`config.mk`:
```
export PLATFORM = ihp-sg13g2
export DESIGN_NAME = share_seq_ctrl
export DESIGN_NICKNAME = d
export VERILOG_FILES = /design/src/rtl/share_seq_ctrl.sv
export SDC_FILE = /design/constraint.sdc
export NUM_CORES = 1
export LEC_CHECK = 0
export BUFFER_PORTS_ARGS = -buffer_cell sg13g2_buf_2
export CORE_UTILIZATION = 35
export CTS_CLUSTER_DIAMETER = 200
export DETAILED_ROUTE_END_ITERATION = 7
export SYNTH_ARGS = -nofsm -noshare
export SYNTH_HDL_FRONTEND = slang
export SYNTH_SLANG_ARGS = --single-unit
```
`constraint.sdc`:
```
create_clock -name clk -period 1.24 [get_ports clk]
set_clock_uncertainty 0.1 [all_clocks]
set_input_delay 0.124 -clock clk [delete_from_list [all_inputs] [get_ports clk]]
set_output_delay 0.124 -clock clk [all_outputs]
set_load 0.005 [all_outputs]
```
`src/rtl/share_seq_ctrl.sv`:
```
// share_seq_ctrl
// Sequences one masked TBC block through the share-interleaved bus interface:
// words are loaded into an interleaved state register that feeds the share
// router, the TBC is fired, its result is captured from the router, and the
// result is unloaded word by word before the register is zeroized.
//
// Ports:
//   clk, rst_n          clock (rising edge), asynchronous active-low reset
//   start               begin a block (only honoured in IDLE)
//   in_data/in_valid    input bus word and its valid
//   in_ready            high while the block is accepting input words
//   tbc_start           one-cycle pulse that launches the TBC
//   tbc_done            TBC finished; state_next is valid this cycle
//   state_q             interleaved state register, drives router statein
//   state_next          interleaved next state from router stateout
//   out_data/out_valid  output bus word and its valid
//   out_ready           consumer accepts out_data
//   busy                high in every state except IDLE
//
// Word k of the bus occupies state_q[k*BUSW +: BUSW]; with k = j*SHARES+i this
// is word j of share i. The same single pointer is used for load and unload.
module share_seq_ctrl #(
  parameter int BUSW   = 32,
  parameter int SHARES = 2
) (
  input  logic                    clk,
  input  logic                    rst_n,
  input  logic                    start,
  input  logic [BUSW-1:0]         in_data,
  input  logic                    in_valid,
  output logic                    in_ready,
  output logic                    tbc_start,
  input  logic                    tbc_done,
  output logic [128*SHARES-1:0]   state_q,
  input  logic [128*SHARES-1:0]   state_next,
  output logic [BUSW-1:0]         out_data,
  output logic                    out_valid,
  input  logic                    out_ready,
  output logic                    busy
);

  localparam int SW    = 128 * SHARES;
  localparam int WORDS = SW / BUSW;
  // Keep the counter at least one bit wide so a single-word block still elaborates.
  localparam int CW    = (WORDS > 1) ? $clog2(WORDS) : 1;
  localparam logic [CW-1:0] LAST = CW'(WORDS - 1);

  typedef enum logic [2:0] {
    IDLE  = 3'd0,
    LOAD  = 3'd1,
    FIRE  = 3'd2,
    RUN   = 3'd3,
    DRAIN = 3'd4
  } fsm_e;

  fsm_e            fsm_q, fsm_d;
  logic [CW-1:0]   cnt_q, cnt_d;
  logic [CW-1:0]   cnt_inc;
  logic [SW-1:0]   shreg_q, shreg_d;
  logic [BUSW-1:0] obuf_q, obuf_d;

  assign cnt_inc = cnt_q + CW'(1);

  // Next-state logic. out_data is held in its own register (obuf) which is
  // preloaded with the word that will be presented next, so the bus word is
  // registered and cannot change while the consumer stalls.
  always_comb begin
    fsm_d   = fsm_q;
    cnt_d   = cnt_q;
    shreg_d = shreg_q;
    obuf_d  = obuf_q;
    unique case (fsm_q)
      IDLE: begin
        if (start) begin
          fsm_d = LOAD;
          cnt_d = '0;
        end
      end
      LOAD: begin
        if (in_valid) begin
          shreg_d[int'(cnt_q)*BUSW +: BUSW] = in_data;
          if (cnt_q == LAST) begin
            cnt_d = '0;
            fsm_d = FIRE;
          end else begin
            cnt_d = cnt_inc;
          end
        end
      end
      FIRE: begin
        fsm_d = RUN;
      end
      RUN: begin
        if (tbc_done) begin
          shreg_d = state_next;
          obuf_d  = state_next[BUSW-1:0];
          cnt_d   = '0;
          fsm_d   = DRAIN;
        end
      end
      DRAIN: begin
        if (out_ready) begin
          if (cnt_q == LAST) begin
            // Last word handed over: wipe the shares so nothing lingers.
            shreg_d = '0;
            obuf_d  = '0;
            cnt_d   = '0;
            fsm_d   = IDLE;
          end else begin
            cnt_d  = cnt_inc;
            obuf_d = shreg_q[int'(cnt_inc)*BUSW +: BUSW];
          end
        end
      end
      default: begin
        fsm_d = IDLE;
        cnt_d = '0;
      end
    endcase
  end

  always_ff @(posedge clk or negedge rst_n) begin
    if (!rst_n) begin
      fsm_q   <= IDLE;
      cnt_q   <= '0;
      shreg_q <= '0;
      obuf_q  <= '0;
    end else begin
      fsm_q   <= fsm_d;
      cnt_q   <= cnt_d;
      shreg_q <= shreg_d;
      obuf_q  <= obuf_d;
    end
  end

  // Handshake outputs depend only on the state register, so there is no
  // combinational path from in_valid/out_ready back to in_ready/out_valid.
  assign in_ready  = (fsm_q == LOAD);
  assign tbc_start = (fsm_q == FIRE);
  assign out_valid = (fsm_q == DRAIN);
  assign busy      = (fsm_q != IDLE);
  assign out_data  = obuf_q;
  assign state_q   = shreg_q;

endmodule

```
[After elaboration in Yosys (flattened, before gate mapping)]
Index checks and enable logic that the tools add are counted.
Word-level totals
  flip-flop bits (word level): 294
  bits in latches: 0
  bits in writable memories: 0
  bits in read-only memories: 0
  input bits: 294
  memories kept: 0
Operators by class
  add/sub/neg operators: 2
  $mul: 0
  divide/modulo/power cells: 0
  order comparisons: 0
  equal/unequal tests: 11
  shifts and indexed selects: 3
  multiplexer cells: 23
  bitwise operators: 1
  reduce and logical (&&, ||, !) cells: 8
Operators by type and width (count)
  2-to-1 mux 256 bit: 4
  one-hot mux 256 bit (3 select lines): 1
  bitwise mux 256 bit: 1
  variable shift 32 x 33 -> 256 bit, first input constant: 1
  indexed part select 256 x 9 -> 32 bit: 1
  indexed part select 32 x 33 -> 256 bit: 1
  2-to-1 mux 32 bit: 3
  one-hot mux 32 bit (2 select lines): 1
  2-to-1 mux 3 bit: 11
  negator 8 -> 33 bit: 1
  one-hot mux 3 bit (5 select lines): 2
  AND reduction 5 bit: 2
  equality test 3 x 2 -> 1 bit, second input constant: 2
  equality test 3 bit, second input constant: 2
  inequality test 2 x 1 -> 1 bit, second input constant: 3
  inequality test 2 bit, second input constant: 3
  AND reduction 6 bit: 1
  nonzero test 3 bit: 2
  adder 3 x 1 -> 3 bit, second input constant: 1
  equality test 3 x 1 -> 1 bit, second input constant: 1
  zero test 3 bit: 1
  AND reduction 3 bit: 1
  nonzero test 2 bit: 1
  inverter 1 bit: 1

[Longest topological paths before layout]
Gate-level depths: netlist of the first run.
  depth in word-level cells: 5
  depth in mapped cells: 10

[Worst setup path after synthesis of the first run]
OpenSTA, ideal clock, no wires.
  path kind: flip-flop to flip-flop
  start point: register fsm_q[2]
  end point: register shreg_q[14] (netlist: state_q[14])
  setup time: 0.118 ns
  data arrival time: 1.135 ns
  data required time: 1.022 ns
  slack: -0.113 ns
  cell stages (with the launch flop): 11
  path buffers: 5
  cells stage by stage: dfrbpq_1 -> buf_8 -> nor2b_2 -> buf_8 -> nand3_1 -> and2_1 -> buf_8 -> a21o_1 -> buf_8 -> buf_16 -> mux2_1
On the way
  word-level cells in the longest chain between the ends: 3
RTL lines
  from (decl): RTL line 56  | fsm_e fsm_q, fsm_d;
  from (signal assigned): RTL line 129  | fsm_q <= fsm_d;
  equality test 3 bit (tied with other cells): RTL line 72  | unique case (fsm_q)
  inequality test 2 x 1 -> 1 bit (no line) (tied with other cells)
  AND reduction 5 bit (no line)
  to (signal assigned): RTL line 131  | shreg_q <= shreg_d;
  to (decl): RTL line 59  | logic [SW-1:0] shreg_q, shreg_d;
Parallel ways exist; a longest one is shown, timed or not.
A chain may end at the register's enable or synchronous reset.

[Worst setup path in the final report of the first run]
  start point: register fsm_q[2]
  end point: register shreg_q[165] (netlist: state_q[165])
The elaborated chain is that of the path after synthesis.

==> impl_metrics.ini, run 1 <==
[detailed_routing]
drt_first_pass_iters = 5
ant_nets = 0
viasPerCell = 6.46
wl_per_cell_um = 42.1
drt_iter0_drc = 1596
wl_um = 124000
vias = 19100
drc = 0

[pwr]
p_clk_share_pct = 17.6
seqPwrFrac_pct = 38.5
pwr-share-comb_pct = 43.9
p_sw_share_pct = 29.2
pwr_density_cell_nw_per_um2 = 1030
ir_drop_uv = 16800
switchingPower_w = 0.0146
internal-power_w = 0.0355
p_leak_nw = 3100

[global_routing]
grt_max_degree = 9
grt_first_pass_wirelength_um = 168000
grt_pass1_vias = 18900
grt_overflow = 0
antenna_found_initial = 0
grt_usage_pct = 13.6

[sta]
final_max_slew_viol_count = 0
drv_fanout = 0
post-route-min-period_ns = 1.57
slew-limit-headroom_pct = 87.3
finalSetupTns_ns = -76.58
finalHoldWorstSlack_ns = 0.0395
fin_ws_ns = -0.325
fmax_mhz = 639
tightest_slew_ns = 0.318
final-setup-viol-count = 291
rsz0062_at_grt = true
fin_crit_sh_pct = 126
hold_viol_final = 0

[yosys]
synth_nets = 2150
synth_area_leader_cell = dfrbpq_1
synth.yosys.seq_area_share_pct = 45.1
synth_flop_cell = dfrbpq_1
ys_types = 35
yosys-top-cells-area = dfrbpq_1, mux2_1, o21ai_1
synth_most_common_cell = dfrbpq_1
yosysTopAreaCellShare_pct = 45.1
synthesis.area_um2 = 31900
synth.ff_latch_count = 294
synth_cells = 1856
synthTopCellsByCount = dfrbpq_1, o21ai_1, mux2_1
syn_avg_cell_area_um2 = 17.2
ys_warn_count = 1

[clock_network]
clk_pin_slew_ns = 0.03
clock-root-buffer = buf_16
numClockSinks = 294
cts_tree = done
clock_latency_ns = 0.28
clk_path_buf_depth = 3
cts_buffers = 46
htreeDepth = 3

[finish]
area_delta_synth_final_pct = 53.1
n_antenna_cell = 0
layout-drive-gt1-share_pct = 38.2
fillCellCount = 4739
fin_cells = 2954
layout.nets = 3246

[critical_path]
end_kind = register
cp_max_fo = 8
start_kind = register
critPathKind = reg -> reg
arrival_ns = 1.62
cp.required_ns = 1.30

[placed_design]
port_buffers = 585
gp_congestion = 0.606
dpl.hpwl_um = 99200
place_inst = 2675

[run]
cap_violations = 0

[hold_path]
hp-class = in -> reg

[die]
rows = 79
die_h_um = 337
die_w_um = 337
dieArea_um2 = 114000
start_util_pct = 35.5
core_um2 = 90000
pin_count = 586
tap_cells = 0

[outcome]
status = complete, but fails checks
violations = setup timing
-- timing repair --
item	CTS	global route
pin swaps	58	83
endpoints found under the setup margin	291	305
setup buffers	50	39
resized for setup	192	169
endpoints found under the hold margin	151	0
hold buffers	150	0
-- metrics by stage --
| step | area, um^2 | util [%] | power (W) | worst slack, ns |
|---|---|---|---|---|
| 6_report | 48900 | 54.3 | 0.0502 | -0.325 |
| 5_1_grt | 48900 | 54.3 | 0.0520 | -0.407 |
| 4_1_cts | 46800 | 52.0 | 0.0478 | -0.239 |
| 3_5_place_dp | 40200 | 44.7 | 0.0367 | -0.390 |
| 3_3_place_gp | 40200 | 44.7 | 0.0364 | -0.379 |
| 2_1_floorplan | 32300 | - | 0.0280 | -0.113 |
-- flip-flops by register name, indices dropped and copies added (netlist names) --
signal    cells
state_q     256
out_data     32
cnt_q         3
fsm_q         3
-- worst max-delay path: stages, from the launching register on --
cell	delay, ns
dfrbpq_2	0.23
nor2b_2	0.17
nand3_1	0.12
buf_1	0.09
and2_2	0.12
buf_1	0.09
a21oi_2	0.12
buf_8	0.13
buf_8	0.09
mux2_1	0.16
-- layout make-up --
| type | count | area [um^2] | area share [%] |
|---|---|---|---|
| clock inverter | 1 | 7.26 | 0.0149 |
| clock buffer | 49 | 2220 | 4.55 |
| inverter | 74 | 439 | 0.898 |
| sequential | 294 | 14400 | 29.5 |
| timing repair buffer | 1260 | 17300 | 35.5 |
| multi-input combinational | 1276 | 14500 | 29.6 |
-- layer usage --
layer   GRT usage (%)  vias up  wire (um)
Metal3           22.8      969      57800
Metal1              -     8890          -
Metal4           1.43       20       9290
Metal2           30.7     9198      57100
Metal5          0.134        -        333
-- path summary, 6_finish.rpt --
path | start | end | slack [ns] | cells past startpoint
hold / removal | state_next[33] | state_q[33] | 0.04 | 4
min in group asynchronous | rst_n | state_q[104] | 0.41 | 2
max in group asynchronous | rst_n | state_q[70] | 0.13 | 6
setup reg to reg | fsm_q[2] | state_q[165] | -0.33 | 9
hold reg to reg | state_q[254] | state_q[254] | 0.20 | 2
setup / recovery | fsm_q[2] | state_q[165] | -0.33 | 9
-- power groups by stage --
| stage | clock network [W] | logic, W | registers, W |
|---|---|---|---|
| 6_report | 0.00883 | 0.0220 | 0.0193 |
| 5_1_grt | 0.00915 | 0.0233 | 0.0196 |
| 4_1_cts | 0.00879 | 0.0197 | 0.0193 |
| 3_5_place_dp | 0 | 0.0174 | 0.0193 |
| 3_3_place_gp | 0 | 0.0171 | 0.0192 |
| 2_1_floorplan | 0 | 0.00931 | 0.0187 |
-- layout by cell type, fill, tap and decap left out, types with 3 or more instances in the layout --
cell and n:
a21oi_1 55, a221oi_1 22, nor2_1 17, a21o_1 109, buf_8 151, buf_2 675
or2_1 4, buf_4 44, dfrbpq_2 6, dfrbpq_1 288, nand2b_1 42, nor3_1 4
a21oi_2 44, nand3b_1 4, nand2b_2 4, and2_1 122, nand4_1 7, a22oi_1 113
dlygate4sd3_1 150, nor2b_2 6, buf_1 166, nand2_1 191, nor2_2 41, and4_1 14
mux2_2 3, nand3_1 19, o21ai_1 214, nand2_2 13, inv_1 70, mux2_1 210
and2_2 3, nor3_2 6, buf_16 123
-- kinds of logic after synthesis --
logic type	Yosys count	synth area share, %
mux	214	12.2
buf+inv	286	11.2
simple gates	504	13.3
flops	294	45.1
compound gates	558	18.2
(Power assumes the default switching activity.)
==> inputs of run 2 (changes only) <==
CORE_UTILIZATION = 45   (was 35)
MAX_ROUTING_LAYER = Metal4   (was not set)
PLACE_DENSITY = 0.74   (was not set)
==> run 2 against run 1 <==
  * The flow still finishes with violations (setup timing)
  * Critical endpoint is now state_q[179]
  * Worst hold slack got worse by 0.0097 ns
  * Largest power group unchanged
  * Critical path depth did not move
  * Setup slack improved by 0.012 ns
  * Largest cell class unchanged
  * Via count rose by 3.4%
==> impl_metrics.ini, run 2 (same netlist as run 1, synthesis figures left out) <==
[critical_path]
r2r_cells = 9
r2r_setup_slack_ns = -0.31
end_kind = register
cp.required_ns = 1.33
cp_max_fo = 8
reg2reg_to = state_q[179]
start_kind = register
r2r-start = fsm_q[1]
arrival_ns = 1.65
critPathKind = reg -> reg

[detailed_routing]
dr_wl_metal3_um = 55000
drt_first_pass_iters = 5
metal4_length_um = 11200
wl_metal2_um = 54800
drc = 0
wl_um = 121000
vias = 19700
wl_per_cell_um = 40.6
viasPerCell = 6.62
drt_iter0_drc = 1512
ant_nets = 0

[pwr]
ir_drop_uv = 25100
p_leak_nw = 1940
internal-power_w = 0.0338
p_clk_share_pct = 17.0
switchingPower_w = 0.0143
pwr_density_cell_nw_per_um2 = 993
p_sw_share_pct = 29.6
seqPwrFrac_pct = 40.5
pwr-share-comb_pct = 42.4

[finish]
final_common_cell = buf_2
fillCellCount = 2960
fin_cells = 2981
final_cell_mix = buf_2, dfrbpq_1, o21ai_1, mux2_1, buf_1
layout.nets = 3273
layout-drive-gt1-share_pct = 36.9
fin_area_um2 = 48400
area_delta_synth_final_pct = 51.7
largest_reg_flops = 256
n_antenna_cell = 0

[sta]
post-route-min-period_ns = 1.55
finalHoldWorstSlack_ns = 0.0298
fin_ws_ns = -0.314
finalSetupTns_ns = -72.95
fin_crit_sh_pct = 125
slew-limit-headroom_pct = 87.1
hold_viol_final = 0
final-setup-viol-count = 292
final_max_slew_viol_count = 0
fmax_mhz = 644
rsz0062_at_grt = true
tightest_slew_ns = 0.323
drv_fanout = 0

[clock_network]
clock-root-buffer = buf_8
cts_buffers = 46
htreeDepth = 3
clock_latency_ns = 0.33
clk_pin_slew_ns = 0.03
numClockSinks = 294
clk_path_buf_depth = 3
cts_tree = done

[global_routing]
grt_pass1_vias = 19600
grt_usage_pct = 22.8
antenna_found_initial = 0
grt_overflow = 0
grt_max_degree = 9
grt_first_pass_wirelength_um = 167000

[die]
pin_count = 586
rows = 70
start_util_pct = 45.4
tap_cells = 0
die_w_um = 301
core_um2 = 70400
dieArea_um2 = 90800
die_h_um = 301

[placed_design]
port_buffers = 585
dpl.hpwl_um = 92100
gp_congestion = 0.772
pre_cts_ws_ns = -0.500
place_area_um2 = 39600
place_inst = 2675

[hold_path]
hp-class = in -> reg
min-delay-start = state_next[214]
worst_hold_path.endpoint = state_q[214]
whs_path_depth = 4

[run]
cap_violations = 0

[outcome]
violations = setup timing
status = complete, but fails checks
==> run 2: changes by cell type in the layout (fill, tap and decap cells not counted), sizes merged <==
| cell | change |
|---|---|
| dlygate4sd3 | +29 |
| buf | -2 |
==> run 2: critical path: stages (launching register included) <==
cell      delay, ns
dfrbpq_2       0.21
buf_1          0.10
nand2b_2       0.15
nor3_2         0.17
buf_2          0.16
a21oi_2        0.04
a21oi_2        0.09
buf_8          0.13
buf_16         0.09
mux2_1         0.16
==> run 2: how the worst max path moves through the flow <==
stage | from | end | slack (ns) | cells after the start
after CTS | fsm_q[1] | out_data[18] | -0.21 | 10
after floorplan | fsm_q[2] | state_q[14] | -0.11 | 10
after global placement | fsm_q[1] | out_data[18] | -0.36 | 9
after global routing | fsm_q[1] | state_q[105] | -0.38 | 11
final | fsm_q[1] | state_q[179] | -0.31 | 9
after detailed placement | fsm_q[0] | out_data[6] | -0.50 | 12
==> run 2: metal layers <==
metal,part of all wire (%),GRT usage [%]
Metal2,45,37.7
Metal3,45,27.1
Metal4,9.2,2.39
Metal5,0,-
==> run 2: final cells by class <==
type                            instances  area, um^2  area share, %
Clock buffer                           49        2030           4.18
Clock inverter                          1        7.26         0.0150
Inverter                               74         414          0.854
Multi-Input combinational cell       1276       14400           29.8
Sequential cell                       294       14400           29.8
Timing Repair Buffer                 1287       17100           35.4
==> run 2: through the flow <==
step	power, W	utilization [%]
after floorplan	0.0280	-
after global placement	0.0354	56.2
after detailed placement	0.0358	56.2
after CTS	0.0466	67.6
after global routing	0.0497	68.8
final	0.0481	68.8
==> run 2: power by group through the flow <==
stage / Clock [W] / Sequential (W) / Combinational [W]
CTS: 0.00808 / 0.0193 / 0.0192
floorplan: 0 / 0.0187 / 0.00931
global placement: 0 / 0.0193 / 0.0161
global route: 0.00846 / 0.0197 / 0.0215
finish: 0.00819 / 0.0195 / 0.0204
detailed placement: 0 / 0.0194 / 0.0164
==> run 2: timing repair <==
item | CTS | global route
pin swaps | 105 | 52
hold buffers | 176 | 3
gates resized for setup | 289 | 84
setup buffers | 63 | 30
setup endpoints to repair | 292 | 297
hold endpoints to repair | 172 | 3
